[config.mk]
export PLATFORM = asap7
export DESIGN_NAME = vu_level_meter
export DESIGN_NICKNAME = d
export VERILOG_FILES = /design/src/rtl/vu_pkg.sv /design/src/rtl/vu_tick_gen.sv /design/src/rtl/vu_level_meter.sv
export SDC_FILE = /design/constraint.sdc
export NUM_CORES = 1
export LEC_CHECK = 0
export BUFFER_PORTS_ARGS = -buffer_cell BUFx2_ASAP7_75t_R
export CAP_MARGIN = 20
export CORE_UTILIZATION = 25
export CORNER = TC
export CTS_BUF_LIST = BUFx8_ASAP7_75t_R
export CTS_CLUSTER_DIAMETER = 8
export DETAILED_ROUTE_END_ITERATION = 10
export GPL_ROUTABILITY_DRIVEN = 0
export GPL_TIMING_DRIVEN = 0
export PLACE_DENSITY = 0.41
export SYNTH_ARGS = -nofsm -noshare
export SYNTH_HDL_FRONTEND = slang
export SYNTH_SLANG_ARGS = --single-unit
[constraint.sdc]
# times in ps, capacitances in fF
create_clock -name clk -period 1140 [get_ports clk]
set_input_delay 228 -clock clk [delete_from_list [all_inputs] [get_ports clk]]
set_output_delay 228 -clock clk [all_outputs]
set_load 3 [all_outputs]
[src/rtl/vu_pkg.sv]
// Shared definitions for the VU level meter: peak FSM encodings, byte width, LED step.
// Latency: n/a (types, constants and a pure function only).
// Backpressure: n/a.
package vu_pkg;

   typedef enum logic [1:0] {
      IDLE = 2'd0,
      HOLD = 2'd1,
      FALL = 2'd2
   } pk_state_t;

   localparam int BYTE_W = 8;

   // Magnitude span covered by one LED of the bar.
   function automatic int led_step(input int led_no);
      return 256 / led_no;
   endfunction

endpackage

[src/rtl/vu_tick_gen.sv]
// Free-running divider: one-cycle tick every DIV clocks.
// Latency: first tick is sampled DIV edges after reset release.
// Backpressure: none; runs unconditionally.
// Ports: clk, rst (async active-high), tick (high while the counter sits at DIV-1).
module vu_tick_gen #(
   parameter int DIV = 1000000
) (
   input  logic clk,
   input  logic rst,
   output logic tick
);

   localparam int CW = (DIV > 1) ? $clog2(DIV) : 1;

   logic [CW-1:0] cnt;

   // tick is decoded from the counter state, so the edge that sees it high is
   // also the edge on which the counter wraps back to zero.
   assign tick = (cnt == CW'(DIV - 1));

   always_ff @(posedge clk or posedge rst) begin
      if (rst) begin
         cnt <= '0;
      end else if (tick) begin
         cnt <= '0;
      end else begin
         cnt <= cnt + 1'b1;
      end
   end

endmodule

[src/rtl/vu_level_meter.sv]
// VU meter: instant-attack / linear-decay level, held peak, LED bar + peak dot, error count.
// Latency: level/peak update on the sampling edge; LED outputs one edge later; err_cnt on the sampling edge.
// Backpressure: none; a strobe is accepted every cycle, nothing is ever stalled.
// Ports: clk, rst (async active-high); data_in/data_valid/format_err from the UART receiver;
//        led_bar (thermometer), led_peak (one-hot peak dot), err_cnt (saturating rejected-byte count).
module vu_level_meter
   import vu_pkg::*;
#(
   parameter int LED_NO     = 8,
   parameter int DECAY_DIV  = 1000000,
   parameter int DECAY_STEP = 8,
   parameter int HOLD_TICKS = 50
) (
   input  logic              clk,
   input  logic              rst,
   input  logic [BYTE_W-1:0] data_in,
   input  logic              data_valid,
   input  logic              format_err,
   output logic [LED_NO-1:0] led_bar,
   output logic [LED_NO-1:0] led_peak,
   output logic [BYTE_W-1:0] err_cnt
);

   localparam int              STEP    = led_step(LED_NO);
   localparam logic [BYTE_W-1:0] STEP_B  = BYTE_W'(STEP);
   localparam logic [BYTE_W-1:0] DSTEP_B = BYTE_W'(DECAY_STEP);
   localparam logic [BYTE_W-1:0] HOLD_B  = BYTE_W'(HOLD_TICKS);
   localparam logic [BYTE_W-1:0] ERR_MAX = 8'd255;

   function automatic logic [BYTE_W-1:0] sat_sub(input logic [BYTE_W-1:0] a,
                                                 input logic [BYTE_W-1:0] b);
      return (a > b) ? (a - b) : '0;
   endfunction

   logic              tick;
   logic              accept;
   logic              reject;
   logic [BYTE_W-1:0] level;
   logic [BYTE_W-1:0] peak;
   logic [BYTE_W-1:0] hold_cnt;
   pk_state_t         pk_state;

   logic [BYTE_W-1:0] lvl_dec;
   logic [BYTE_W-1:0] level_nx;
   logic [BYTE_W-1:0] pk_dec;
   logic [BYTE_W-1:0] peak_eff;
   logic              retrig;
   logic              lift;
   logic [BYTE_W-1:0] peak_idx;
   logic [LED_NO-1:0] bar_nx;
   logic [LED_NO-1:0] dot_nx;

   vu_tick_gen #(
      .DIV (DECAY_DIV)
   ) u_tick_gen (
      .clk  (clk),
      .rst  (rst),
      .tick (tick)
   );

   assign accept = data_valid & ~format_err;
   assign reject = data_valid &  format_err;

   // Decay is applied before the max, so a sample arriving on a tick competes
   // against the already-decayed level.
   assign lvl_dec  = tick ? sat_sub(level, DSTEP_B) : level;
   assign level_nx = (accept && (data_in > lvl_dec)) ? data_in : lvl_dec;

   // A falling peak is compared against its post-decay value on tick cycles.
   assign pk_dec   = sat_sub(peak, DSTEP_B);
   assign peak_eff = (tick && (pk_state == FALL)) ? pk_dec : peak;
   assign retrig   = accept && (data_in != '0) && (data_in >= peak_eff);
   assign lift     = (level_nx > peak_eff);

   always_ff @(posedge clk or posedge rst) begin
      if (rst) begin
         level <= '0;
      end else begin
         level <= level_nx;
      end
   end

   // Peak FSM. On a re-trigger level_nx equals data_in (the decayed level can
   // never exceed peak_eff), so loading level_nx covers both the re-trigger
   // and the keep-peak-above-level case with one assignment.
   always_ff @(posedge clk or posedge rst) begin
      if (rst) begin
         pk_state <= IDLE;
         peak     <= '0;
         hold_cnt <= '0;
      end else if (retrig || lift) begin
         pk_state <= HOLD;
         peak     <= level_nx;
         hold_cnt <= HOLD_B;
      end else begin
         case (pk_state)
            HOLD: begin
               if (tick) begin
                  if (hold_cnt <= 8'd1) begin
                     hold_cnt <= '0;
                     pk_state <= FALL;
                  end else begin
                     hold_cnt <= hold_cnt - 8'd1;
                  end
               end
            end
            FALL: begin
               if (tick) begin
                  peak <= pk_dec;
                  if (pk_dec == '0) begin
                     pk_state <= IDLE;
                  end
               end
            end
            default: begin
               pk_state <= IDLE;
            end
         endcase
      end
   end

   assign peak_idx = (peak - 8'd1) / STEP_B;

   always_comb begin
      bar_nx = '0;
      dot_nx = '0;
      for (int i = 0; i < LED_NO; i++) begin
         bar_nx[i] = (level > BYTE_W'(i * STEP));
         dot_nx[i] = (peak != '0) && (peak_idx == BYTE_W'(i));
      end
   end

   always_ff @(posedge clk or posedge rst) begin
      if (rst) begin
         led_bar  <= '0;
         led_peak <= '0;
      end else begin
         led_bar  <= bar_nx;
         led_peak <= dot_nx;
      end
   end

   always_ff @(posedge clk or posedge rst) begin
      if (rst) begin
         err_cnt <= '0;
      end else if (reject && (err_cnt != ERR_MAX)) begin
         err_cnt <= err_cnt + 8'd1;
      end
   end

endmodule
=== Word level (Yosys, flattened, before mapping) ===
Cells that the tools add are included.

* Reduce and logical (&&, ||, !) cells: 24
* Magnitude comparators: 14
* Bitwise operators: 3
* Multiplexer cells: 19
* Eq/ne operators: 15
* Add/subtract/negate cells: 6

{| class="wikitable"
|+ Operators with widths
! cell !! count
|-
| 8-bit two-way mux || 12
|-
| 8-bit > comparator, second input constant || 4
|-
| 20-bit by 1-bit adder with 20-bit output, second input constant || 1
|-
| 20-bit == test, second input constant || 1
|-
| 20-bit two-way mux || 1
|-
| 8-bit by 4-bit > comparator with 1-bit output, second input constant || 2
|-
| 8-bit by 7-bit > comparator with 1-bit output, second input constant || 2
|-
| 8-bit > comparator || 2
|-
| 8-bit logical NOT || 2
|-
| 8-bit nonzero test || 2
|-
| 8-bit by 1-bit subtractor with 8-bit output, second input constant || 2
|-
| 8-bit by 4-bit subtractor with 8-bit output, second input constant || 2
|-
| 1-bit logical AND || 13
|-
| 3-bit == test, second input constant || 4
|-
| 2-bit two-way mux || 5
|-
| 8-bit by 1-bit adder with 8-bit output, second input constant || 1
|-
| 8-bit greater-or-equal comparator || 1
|-
| 8-bit by 1-bit > comparator with 1-bit output, second input constant || 1
|-
| 8-bit by 6-bit > comparator with 1-bit output, second input constant || 1
|-
| 8-bit by 1-bit less-or-equal comparator with 1-bit output, second input constant || 1
|-
| 8-bit != test, second input constant || 1
|-
| 3-bit by 2-bit == test with 1-bit output, second input constant || 2
|-
| 3-bit != test, second input constant || 2
|-
| 2-bit nonzero test || 3
|-
| 11 further kinds || 13
|}

* Output and inout bits: 24
* Bits in registers: 70
* Input bits: 12

=== Logic depth before layout (Yosys ltp) ===
Gate-level depths: netlist (run 1).

* Depth in word-level cells: 10
* Mapped depth: 16
* Depth with buffers taken out: 13

=== Hierarchy ===
From an unflattened synthesis (run 1), not the netlist that was laid out.

* Cells, all modules: 474
* Area, all modules: 67.039 µm²

{| class="wikitable"
|+ Modules (own cells, without submodules)
! module !! cells an instance !! times used !! seq. area each (µm²) !! area an instance (µm²)
|-
| vu_level_meter || 380 || 1 || 18.954 || 52.021
|-
| vu_tick_gen || 94 || 1 || 7.582 || 15.017
|}

=== Worst setup path after synthesis (run 1) ===
OpenSTA, ideal clock, no wires.

* Path type: in2reg
* From: in data_in[3]
* To: reg hold_cnt[3]
* Setup time: 28.4 ps
* Buffers on the path: 3
* Cell stages on the path: 15
* Slack: 434.6 ps
* Data arrival time: 676.9 ps
* Path through: BUFx2 -> XOR2x2 -> OR4x1 -> AND4x1 -> NOR2x1 -> AO221x1 -> AO221x2 -> BUFx6f -> AOI211x1 -> OA21x2 -> OR4x1 -> AOI211x1 -> AOI22x1 -> BUFx6f -> AOI211x1

* Cells in the longest elaborated chain, start to end: 7
* Elaborated cells between the ends (all ways): 13

{| class="wikitable"
|+ Ends and longest elaborated chain
! item !! RTL line !! source
|-
| start, declared || vu_level_meter.sv:16 || <nowiki>input logic [BYTE_W-1:0] data_in,</nowiki>
|-
| 8-bit > comparator || vu_level_meter.sv:67 || <nowiki>assign level_nx = (accept && (data_in > lvl_dec)) ? data_in : lvl_dec;</nowiki>
|-
| 1-bit logical AND || vu_level_meter.sv:67 ||
|-
| 8-bit two-way mux || vu_level_meter.sv:67 ||
|-
| 8-bit > comparator || vu_level_meter.sv:73 || <nowiki>assign lift = (level_nx > peak_eff);</nowiki>
|-
| 1-bit logical OR (*) || vu_level_meter.sv:91 || <nowiki>end else if (retrig || lift) begin</nowiki>
|-
| 2-bit nonzero test (no line) || - ||
|-
| 2-bit AND reduction (no line) || - ||
|-
| end signal, assigned || vu_level_meter.sv:103 || <nowiki>hold_cnt <= hold_cnt - 8'd1;</nowiki>
|-
| end, declared || vu_level_meter.sv:40 || <nowiki>logic [BYTE_W-1:0] hold_cnt;</nowiki>
|}

Mark *: on every way between the ends. The rest lies on a longest branch, timed or not.
A chain may end at the register's enable or synchronous reset.

=== Worst setup path after layout (run 1) ===
* From: reg u_tick_gen.cnt[0]
* To: reg peak[1]

* Cells in the longest elaborated chain, start to end: 9
* Elaborated cells between the ends (all ways): 15

{| class="wikitable"
|+ Ends and longest elaborated chain
! item !! RTL line !! source
|-
| start, declared || vu_tick_gen.sv:15 || <nowiki>logic [CW-1:0] cnt;</nowiki>
|-
| start signal, assigned || vu_tick_gen.sv:27 || <nowiki>cnt <= cnt + 1'b1;</nowiki>
|-
| 20-bit == test (*) || vu_tick_gen.sv:19 || <nowiki>assign tick = (cnt == CW'(DIV - 1));</nowiki>
|-
| 8-bit two-way mux || vu_level_meter.sv:66 || <nowiki>assign lvl_dec = tick ? sat_sub(level, DSTEP_B) : level;</nowiki>
|-
| 8-bit > comparator || vu_level_meter.sv:67 ||
|-
| 1-bit logical AND || vu_level_meter.sv:67 ||
|-
| 8-bit two-way mux || vu_level_meter.sv:67 ||
|-
| 8-bit > comparator || vu_level_meter.sv:73 ||
|-
| 1-bit logical OR || vu_level_meter.sv:91 ||
|-
| 2-bit nonzero test (no line) || - ||
|-
| 2-bit AND reduction (no line) || - ||
|-
| end signal, assigned || vu_level_meter.sv:93 || <nowiki>peak <= level_nx;</nowiki>
|-
| end signal, assigned || vu_level_meter.sv:109 || <nowiki>peak <= pk_dec;</nowiki>
|-
| end, declared || vu_level_meter.sv:39 || <nowiki>logic [BYTE_W-1:0] peak;</nowiki>
|}

Marks and branches as above.

==> results of run 1 <==
cell type report:
| cell class | count | area (µm²) | share of cell area (%) |
|---|---|---|---|
| sequential | 70 | 26.5 | 33.0 |
| timing repair buffer | 35 | 3.18 | 3.96 |
| clock buffer | 9 | 1.57 | 1.96 |
| tie | 70 | 3.06 | 3.81 |
| tap | 122 | 3.56 | 4.43 |
| clock inverter | 6 | 0.467 | 0.581 |
| multi-input combinational | 339 | 36.9 | 45.9 |
| inverter | 75 | 3.30 | 4.10 |
| buffer | 22 | 1.79 | 2.23 |
flip-flops by register name, summed over array words and instances (netlist names):
signal and count:
err_cnt 8, hold_cnt 8, led_bar 8, led_peak 8, level 8, peak 8
pk_state 2, u_tick_gen.cnt 20
metrics by stage:
stage / total power, mW / cell area (µm²) / setup slack, ps / std cells
finish: 0.315 / 80.3 / 409 / 748
global route: 0.329 / 80.3 / 381 / 748
CTS: 0.318 / 80.3 / 409 / 748
detailed placement: 0.258 / 78.3 / 371 / 733
global placement: 0.257 / 77.4 / 372 / 730
floorplan: 0.231 / 71.5 / 435 / 576
worst paths after layout:
kind | startpoint | endpoint | slack, ps | cells after the start
min in group asynchronous | rst | u_tick_gen.cnt[3] | 186 | 2
worst min register to register | hold_cnt[7] | hold_cnt[7] | 60 | 1
max in group asynchronous | rst | peak[2] | 861 | 4
worst max-delay path | u_tick_gen.cnt[0] | peak[1] | 409 | 15
worst max register to register | u_tick_gen.cnt[0] | peak[1] | 409 | 15
worst min-delay path | hold_cnt[7] | hold_cnt[7] | 60 | 1
report_power, final:
part	total [mW]	switching, mW	internal (mW)
combinational	0.162	0.0886	0.0729
clock	0.0587	0.0297	0.0289
sequential	0.0953	0.0128	0.0824
total	0.315	0.131	0.184
cells in the final DEF, fill, tap and decap left out, types with 4 or more instances in the layout:
cell type	count
BUFx8	9
AO221x1	17
BUFx2	50
AO21x1	23
AND4x1	8
XOR2x2	11
AOI21x1	24
AOI211x1	4
NOR2x1	15
AND2x2	27
INVx1	74
OR3x1	24
NOR3x1	5
OA211x2	7
NAND2x1	32
OR5x1	4
OR2x2	14
OAI21x1	15
OR4x1	15
AND3x1	30
OA21x2	25
INVx2	4
OA22x2	5
DFFASRHQNx1	70
XNOR2x2	11
MAJx2	6
TIEHIx1	70
per-layer routing:
metal	routed length, µm	vias up	GRT usage, %	part of all wire (%)
M6	0	0	0	0
M7	0	-	0	0
M5	52	0	1.88	3.3
M4	85	42	1.32	5.5
M1	-	1915	-	-
M3	725	209	10.6	47
M2	691	2957	13.6	44
critical path: stages (launching register included):
cell and delay (ps):
DFFASRHQNx1 77, OR5x1 65, OR4x1 61, NOR3x1 29, BUFx3 38, AO21x1 27, AO21x1 23, AND4x2 41
AOI221x1 49, OR3x1 48, OA211x2 46, OR5x1 46, AO21x1 42, AOI22x1 50, BUFx6f 38, OA21x2 25
logic make-up after synthesis:
kind of cell | share of synthesized area, %
simple gates | 24.2
compound gates | 23.0
buf+inv | 7.41
flops | 38.7
xor+xnor | 5.41
fa+ha+maj | 1.15
other cells | 0.0638
==> results.py, run 1 <==
metrics = {
    "sta": {
        "tightest_slew_ps": 88.6,
        "whs_ps": 59.8,
        "finalCriticalPeriod_ps": 731,
        "grt_setup_unrepaired": "no",
        "relSlewSlack_pct": 72.3,
        "min_period_over_period_pct": 64.1,
        "slew_violations": 0,
        "hold_viol_final": 0,
        "setup-tns-final_ps": 0,
        "setup_viol": 0,
        "finClkSkew_ps": 3.34,
        "clock.fmax_ghz": 1.37,
    },
    "finish": {
        "insertedDiodeCount": 0,
        "nFillCells": 1262,
        "fin_nets": 634,
        "drive_above_1_share_pct": 29.6,
        "synthToLayoutAreaGrowth_pct": 17.2,
        "fin_util_pct": 29.5,
    },
    "drt": {
        "via_count": 5123,
        "drt_iter0_drc": 115,
        "viasPerCell": 6.85,
        "firstDrtPassIters": 4,
        "ant_nets": 0,
        "drt_wl_total_um": 1550,
        "post_drt_wl_per_cell_um": 2.08,
        "drc": 0,
    },
    "clock_tree": {
        "cts_tree": "built",
        "holdBufCountCts": 0,
        "cts_resized": 0,
        "cts_sinks": 70,
        "clk_pin_slew_ps": 16,
        "cts-root-buf": "BUFx8",
        "cts.path.max_buffers": 2,
        "cts_buffers": 9,
        "htree_num_levels": 3,
        "post-cts-setup-buffer-count": 0,
        "insertion_delay_ps": 55,
    },
    "floorplan": {
        "ios": 36,
        "die-width_um": 18.6,
        "core_um2": 272,
        "die_h_um": 18.6,
        "rows": 61,
        "initial_core_util_pct": 25.2,
        "die_area_um2": 344,
    },
    "grt": {
        "first_global_vias": 4679,
        "grt-ovfl-total": 0,
        "grt_max_degree": 24,
        "grt_use_total_pct": 5.58,
        "grt_pass1_wl_um": 2450,
    },
    "logic_synthesis": {
        "ys_ff_latch": 70,
        "avgSynthCellArea_um2": 0.135,
        "synth_area_leaders": "DFFASRHQNx1 (39%), INVx1 (4.8%), AOI21x1 (4.1%)",
        "synth_common_cells": "INVx1 (75), DFFASRHQNx1 (70), NAND2x1 (32)",
        "syn_area_um2": 68.5,
        "syn_inst": 507,
        "yosysWarnings": 1,
        "synth_top_area_share_pct": 38.7,
        "ys_types": 41,
        "ys_async_sr_fraction_pct": 100,
        "yosysTopAreaCell": "DFFASRHQNx1",
        "ys.flop_type": "DFFASRHQNx1",
        "post-synth-top-count-cell": "INVx1",
        "seq_area_frac_synth_pct": 38.7,
    },
    "placement": {
        "hpwlAfterDp_um": 1190,
        "place.port_buffers": 32,
    },
    "critical_path": {
        "cp_data_arrival_time_ps": 768,
        "path_class": "reg2reg",
        "worst_ep_required_time_ps": 1177,
        "startpoint_type": "register",
        "worstPathMaxFanout": 10,
        "critPathCaptureType": "register",
    },
    "power": {
        "powerDensity_mw_per_mm2": 3930,
        "ir_drop_uv": 1230,
        "cellLeakagePower_nw": 58.4,
    },
    "flow_run": {
        "maxCapViolations": 0,
    },
    "hold_path": {
        "hp-class": "reg2reg",
    },
    "status": {
        "status": "finished, final reports clean",
    },
}
Power figures use the tool's default switching activity.
==> run 2, diff against run 1 <==
--- a/config.mk
+++ b/config.mk
@@ -14,7 +14,7 @@
 export DETAILED_ROUTE_END_ITERATION = 10
 export GPL_ROUTABILITY_DRIVEN = 0
 export GPL_TIMING_DRIVEN = 0
-export PLACE_DENSITY = 0.41
+export PLACE_DENSITY = 0.42
 export SYNTH_ARGS = -nofsm -noshare
 export SYNTH_HDL_FRONTEND = slang
 export SYNTH_SLANG_ARGS = --single-unit
==> constraint.sdc (replaced) <==
# times in ps, capacitances in fF
create_clock -name clk -period 630 [get_ports clk]
set_input_delay 126 -clock clk [delete_from_list [all_inputs] [get_ports clk]]
set_output_delay 126 -clock clk [all_outputs]
set_load 3 [all_outputs]
==> results.py, run 2 (same netlist as run 1, synthesis figures left out) <==
metrics = {
    "sta": {
        "slew_violations": 0,
        "tightest_slew_ps": 98.7,
        "setup_viol": 0,
        "finalCriticalPeriod_ps": 626,
        "relSlewSlack_pct": 69.2,
        "hold_viol_final": 0,
        "clock.fmax_ghz": 1.60,
        "finClkSkew_ps": 3.13,
        "setup-tns-final_ps": 0,
        "grt_setup_unrepaired": "yes",
        "min_period_over_period_pct": 99.3,
    },
    "power": {
        "powerDensity_mw_per_mm2": 7200,
        "seq_power_share_pct": 28.6,
        "cellLeakagePower_nw": 64.3,
        "power.switching_uw": 243,
        "clkPwrFrac_pct": 18.9,
        "ir_drop_uv": 2500,
        "p_int_uw": 359,
        "p_total_uw": 602,
        "sw_frac_of_total_pct": 40.4,
        "comb_power_share_pct": 52.5,
    },
    "finish": {
        "fin_area_um2": 83.6,
        "fin_nets": 663,
        "fin_util_pct": 30.7,
        "drive_above_1_share_pct": 33.5,
        "regMostFlops": "u_tick_gen.cnt",
        "insertedDiodeCount": 0,
        "synthToLayoutAreaGrowth_pct": 22.0,
        "final_common_cell": "INVx1",
        "largest_reg_flops": 20,
        "stdcell_count": 778,
        "layout_common_cells": "INVx1 (74), DFFASRHQNx1 (70), TIEHIx1 (70), BUFx2 (50), NAND2x1 (31)",
    },
    "grt": {
        "grt_pass1_wl_um": 2380,
        "grt-ovfl-total": 0,
        "grt_max_degree": 28,
        "first_global_vias": 4554,
        "grt_use_total_pct": 5.40,
    },
    "drt": {
        "drc": 0,
        "wl_m3_um": 739,
        "m4_length_um": 104,
        "post_drt_wl_per_cell_um": 1.95,
        "drt_iter0_drc": 110,
        "viasPerCell": 6.53,
        "ant_nets": 0,
        "via_count": 5084,
        "drt_wl_total_um": 1520,
        "wl_m2_um": 652,
        "firstDrtPassIters": 4,
    },
    "floorplan": {
        "die-width_um": 18.6,
        "initial_core_util_pct": 25.2,
        "die_h_um": 18.6,
        "core_um2": 272,
        "ios": 36,
        "die_area_um2": 344,
        "rows": 61,
    },
    "critical_path": {
        "startpoint_type": "register",
        "worst-r2r-setup-slack_ps": 4,
        "cp_data_arrival_time_ps": 674,
        "worst_ep_required_time_ps": 678,
        "worstReg2RegStart": "u_tick_gen.cnt[0]",
        "worstPathMaxFanout": 7,
        "r2r_end": "hold_cnt[4]",
        "path_class": "reg2reg",
        "critPathCaptureType": "register",
        "rr_worst_depth": 15,
    },
    "clock_tree": {
        "cts.path.max_buffers": 2,
        "clk_pin_slew_ps": 17,
        "cts_buffers": 9,
        "cts_tree": "built",
        "cts-root-buf": "BUFx8",
        "cts_sinks": 70,
        "holdBufCountCts": 0,
        "insertion_delay_ps": 54,
        "htree_num_levels": 3,
    },
    "status": {
        "status": "finished, final reports clean",
    },
    "placement": {
        "placedCellCount": 732,
        "hpwlAfterDp_um": 1160,
        "place_area_um2": 78.1,
        "place.port_buffers": 32,
    },
    "hold_path": {
        "min_to": "hold_cnt[7]",
        "hold-path-cell-count": 1,
        "hp-start": "hold_cnt[7]",
        "hp-class": "reg2reg",
    },
    "flow_run": {
        "maxCapViolations": 0,
    },
}
-- run 2: cell types whose count changed in the layout (fill, tap and decap cells not counted), moves of 2 or more --
cell / previous run / this run
INVx2: 4 / 1
INVx3: 0 / 3
BUFx12f: 2 / 0
BUFx3: 1 / 26
INVx5: 0 / 2
BUFx6f: 2 / 7
INVx4: 2 / 0
-- run 2: final cells by class --
class	instances	area, µm²
fill	1324	189
multi-input combinational	339	37.0
sequential	70	26.5
timing repair buffer	64	5.83
tap	122	3.56
inverter	75	3.30
tie	70	3.06
buffer	22	1.87
clock buffer	10	1.75
clock inverter	6	0.744
-- run 2: timing repair --
action / CTS / global route
pin swaps: 6 / 16
gates cloned: 0 / 0
setup endpoints to repair: 17 / 17
setup buffers: 17 / 13
resized for setup: 1 / 4
-- run 2: worst max-delay path, stage by stage (launching register included) --
cell and delay [ps]:
DFFASRHQNx1 62, OR5x1 57, OR4x2 61, OR4x1 46, AOI22x1 26, XNOR2x1 26
AND4x2 42, AOI221x1 28, BUFx3 28, OR3x1 32, OA211x2 44, OR4x1 41
AOI211x1 32, AOI22x1 26, BUFx3 31, AO221x1 33
-- run 2: how the worst max path moves through the flow --
stage / startpoint / end / slack [ps] / cells after the start
floorplan: u_tick_gen.cnt[0] / hold_cnt[3] / -14 / 16
global placement: u_tick_gen.cnt[0] / hold_cnt[3] / -97 / 15
detailed placement: u_tick_gen.cnt[0] / hold_cnt[3] / -93 / 15
CTS: u_tick_gen.cnt[0] / peak[5] / 0.8 / 17
global route: u_tick_gen.cnt[0] / hold_cnt[4] / -10 / 15
finish: u_tick_gen.cnt[0] / hold_cnt[4] / 4 / 15
-- run 2: layer usage --
layer	GRT usage, %	vias up	share of wire (%)
M3	10.7	187	49
M4	1.73	24	6.8
M6	0	0	0
M7	0	-	0
M2	12.9	2897	43
M5	1.16	0	1.5
M1	-	1976	-
-- run 2: power by group through the flow --
stage	sequential (mW)	clock [mW]	combinational (mW)
global route	0.174	0.123	0.331
floorplan	0.172	0	0.246
detailed placement	0.175	0	0.291
CTS	0.172	0.118	0.302
global placement	0.176	0	0.289
finish	0.172	0.114	0.316
-- run 2: per-stage QoR --
step	hold slack [ps]	setup WS, ps
finish	57.9	4.25
floorplan	55.4	-14.3
global placement	58.2	-97.4
global route	60.0	-10.3
CTS	58.9	0.751
detailed placement	58.4	-92.6
==> run 3, diff against run 2 <==
--- a/config.mk
+++ b/config.mk
@@ -17,4 +17,7 @@
 export PLACE_DENSITY = 0.42
 export SYNTH_ARGS = -nofsm -noshare
 export SYNTH_HDL_FRONTEND = slang
+export SYNTH_HIERARCHICAL = 1
+export SYNTH_MINIMUM_KEEP_SIZE = 0
 export SYNTH_SLANG_ARGS = --single-unit
+export TNS_END_PERCENT = 10
==> results.py, run 3 <==
metrics = {
    "sta": {
        "relSlewSlack_pct": 47.4,
        "setup_viol": 17,
        "grt_setup_unrepaired": "yes",
        "finClkSkew_ps": 4.04,
        "whs_ps": 56.7,
        "finalCriticalPeriod_ps": 701,
        "hold_viol_final": 0,
        "min_period_over_period_pct": 111,
        "slew_violations": 0,
        "clock.fmax_ghz": 1.43,
        "tightest_slew_ps": 168,
        "fin_ws_ps": -70.8,
    },
    "logic_synthesis": {
        "seq_area_frac_synth_pct": 39.6,
        "ys_ff_latch": 70,
        "synth_top_area_share_pct": 39.6,
        "yosysTopAreaCell": "DFFASRHQNx1",
        "syn_area_um2": 67.0,
        "syn_inst": 474,
        "avgSynthCellArea_um2": 0.141,
        "yosysWarnings": 33,
        "ys_async_sr_fraction_pct": 100,
        "ys_types": 45,
        "synth_common_cells": "DFFASRHQNx1 (70), INVx1 (61), OR3x1 (27)",
        "ys.flop_type": "DFFASRHQNx1",
        "synth_area_leaders": "DFFASRHQNx1 (40%), XNOR2x2 (4.3%), INVx1 (4.0%)",
        "post-synth-top-count-cell": "DFFASRHQNx1",
    },
    "placement": {
        "place.port_buffers": 32,
        "place_area_um2": 76.2,
        "hpwlAfterDp_um": 1030,
        "placedCellCount": 695,
    },
    "power": {
        "comb_power_share_pct": 55.8,
        "seq_power_share_pct": 26.7,
        "cellLeakagePower_nw": 61.7,
        "powerDensity_mw_per_mm2": 7640,
        "ir_drop_uv": 2140,
        "p_int_uw": 368,
        "power.switching_uw": 252,
        "clkPwrFrac_pct": 17.5,
        "sw_frac_of_total_pct": 40.6,
    },
    "critical_path": {
        "worstPathMaxFanout": 8,
        "startpoint_type": "register",
        "crit_buf_inv": 2,
        "critPathMaxStageDelay_ps": 63,
        "path_cells": "OR3x1, OR5x1, OR4x2, INVx2, AND4x2, XOR2x2, AO22x2, OR4x1, OA31x2, OA211x2, AO21x2, XOR2x2, AND5x2, AOI211x1, BUFx6f, OA211x2, AO21x1",
        "critPathCaptureType": "register",
        "cp_data_arrival_time_ps": 749,
        "path_class": "reg2reg",
        "worst_path_max_delay_cell": "DFFASRHQNx1",
        "cp_top_family": "simple AND/OR/NAND/NOR gates",
        "worst_ep_required_time_ps": 679,
    },
    "grt": {
        "grt_max_degree": 30,
        "grt_use_total_pct": 5.09,
        "grt_pass1_wl_um": 2240,
        "grt-ovfl-total": 0,
        "first_global_vias": 4497,
    },
    "clock_tree": {
        "cts_sinks": 70,
        "cts-root-buf": "BUFx8",
        "cts_tree": "built",
        "insertion_delay_ps": 55,
        "cts.path.max_buffers": 2,
        "cts_buffers": 9,
        "clk_pin_slew_ps": 19,
        "htree_num_levels": 3,
    },
    "hold_path": {
        "hp-class": "reg2reg",
    },
    "finish": {
        "regArea_um2": 26.5,
        "regMostFlops": "u_tick_gen/cnt",
        "synthToLayoutAreaGrowth_pct": 21.0,
        "fin_nets": 622,
        "nFillCells": 1292,
        "insertedDiodeCount": 0,
        "largest_reg_flops": 20,
        "stdcell_count": 735,
        "drive_above_1_share_pct": 37.1,
        "multi_input_area_um2": 35.4,
        "layout_common_cells": "DFFASRHQNx1 (70), TIEHIx1 (70), INVx1 (59), BUFx2 (43)",
        "fin_area_um2": 81.1,
    },
    "drt": {
        "drc": 0,
        "firstDrtPassIters": 4,
        "via_count": 4778,
        "wl_m2_um": 604,
        "drt_iter0_drc": 75,
        "viasPerCell": 6.50,
        "m4_length_um": 57,
        "drt_wl_total_um": 1390,
        "post_drt_wl_per_cell_um": 1.90,
        "ant_nets": 0,
        "wl_m3_um": 698,
    },
    "floorplan": {
        "core_um2": 264,
        "die_h_um": 18.4,
        "ios": 36,
        "initial_core_util_pct": 25.4,
        "die_area_um2": 338,
        "rows": 60,
        "die-width_um": 18.4,
    },
    "status": {
        "violations": "negative setup slack",
        "status": "finished with violations",
    },
    "flow_run": {
        "maxCapViolations": 0,
    },
}
[run 3: cell count changes after synthesis, sizes merged, moves of 5 or more]
| cell | change |
|---|---|
| AO221 | -15 |
| INV | -13 |
| AOI21 | -10 |
| NAND2 | -10 |
| AND2 | -8 |
| OA21 | -6 |
| XNOR2 | +6 |
| AND4 | +5 |
| BUF | +5 |
[run 3: kinds of logic (layout without fill, tap and decap cells)]
family	after synthesis	count (layout)	synth area share [%]
buffers and inverters	89	162	7.76
XOR/XNOR	28	28	6.70
adder cells (fa/ha/maj)	9	9	1.76
AO/OA/AOI/OAI	112	112	20.4
other	2	70	0.130
flip-flops	70	70	39.6
AND/OR/NAND/NOR	164	164	23.7
[run 3: final timing paths]
check                      slack, ps                from     endpoint  cells past startpoint
setup / recovery                 -71  u_tick_gen/cnt[18]      peak[1]                     17
hold / removal                    57         hold_cnt[7]  hold_cnt[7]                      1
setup reg to reg                 -71  u_tick_gen/cnt[18]      peak[1]                     17
hold reg to reg                   57         hold_cnt[7]  hold_cnt[7]                      1
max in group asynchronous        457                 rst     level[2]                      3
min in group asynchronous         95                 rst   err_cnt[5]                      2
[run 3: worst register-to-register path, stage delays in order, from the launching register on]
cell and delay (ps):
DFFASRHQNx1 63, OR3x1 39, OR5x1 55, OR4x2 54, INVx2 16, AND4x2 43, XOR2x2 38, AO22x2 31
OR4x1 41, OA31x2 36, OA211x2 42, AO21x2 29, XOR2x2 37, AND5x2 40, AOI211x1 40, BUFx6f 35
OA211x2 34, AO21x1 24
[run 3: repair_timing]
| item | 4_1_cts | 5_1_grt |
|---|---|---|
| pin swaps | 23 | 17 |
| setup buffers | 26 | 5 |
| resized for setup | 8 | 0 |
| setup endpoints to repair | 17 | 17 |
| hold buffers | 0 | 0 |
| cloned | 1 | 0 |
[run 3: final cells by class]
| class | count | share of cell area, % |
|---|---|---|
| Multi-Input combinational cell | 313 | 43.7 |
| Sequential cell | 70 | 32.7 |
| Timing Repair Buffer | 65 | 7.30 |
| Tap cell | 120 | 4.31 |
| Tie cell | 70 | 3.78 |
| Inverter | 62 | 3.40 |
| Buffer | 19 | 2.14 |
| Clock buffer | 9 | 1.94 |
| Clock inverter | 7 | 0.737 |
[run 3: power groups by stage]
stage | registers, mW | clock network (mW) | logic [mW]
floorplan | 0.165 | 0 | 0.276
global placement | 0.169 | 0 | 0.323
detailed placement | 0.169 | 0 | 0.324
CTS | 0.166 | 0.112 | 0.346
global route | 0.167 | 0.116 | 0.364
finish | 0.165 | 0.109 | 0.346
[run 3: routing by layer]
layer	global-route usage (%)	share of wire (%)	vias to the layer above
M1	-	-	1842
M2	11.9	43	2750
M3	10.3	50	148
M4	1.34	4.1	38
M5	1.37	2.4	0
M6	0	0	0
M7	0	0	-
[run 3: metrics by stage]
| step | setup WS (ps) | setup TNS (ps) | power [mW] | utilization [%] |
|---|---|---|---|---|
| after floorplan | -119 | -1773 | 0.442 | - |
| after global placement | -177 | -2726 | 0.492 | 28.7 |
| after detailed placement | -177 | -2722 | 0.492 | 28.9 |
| after CTS | -78.4 | -1236 | 0.624 | 30.6 |
| after global routing | -88.7 | -1373 | 0.648 | 30.7 |
| final | -70.8 | -1065 | 0.620 | 30.7 |
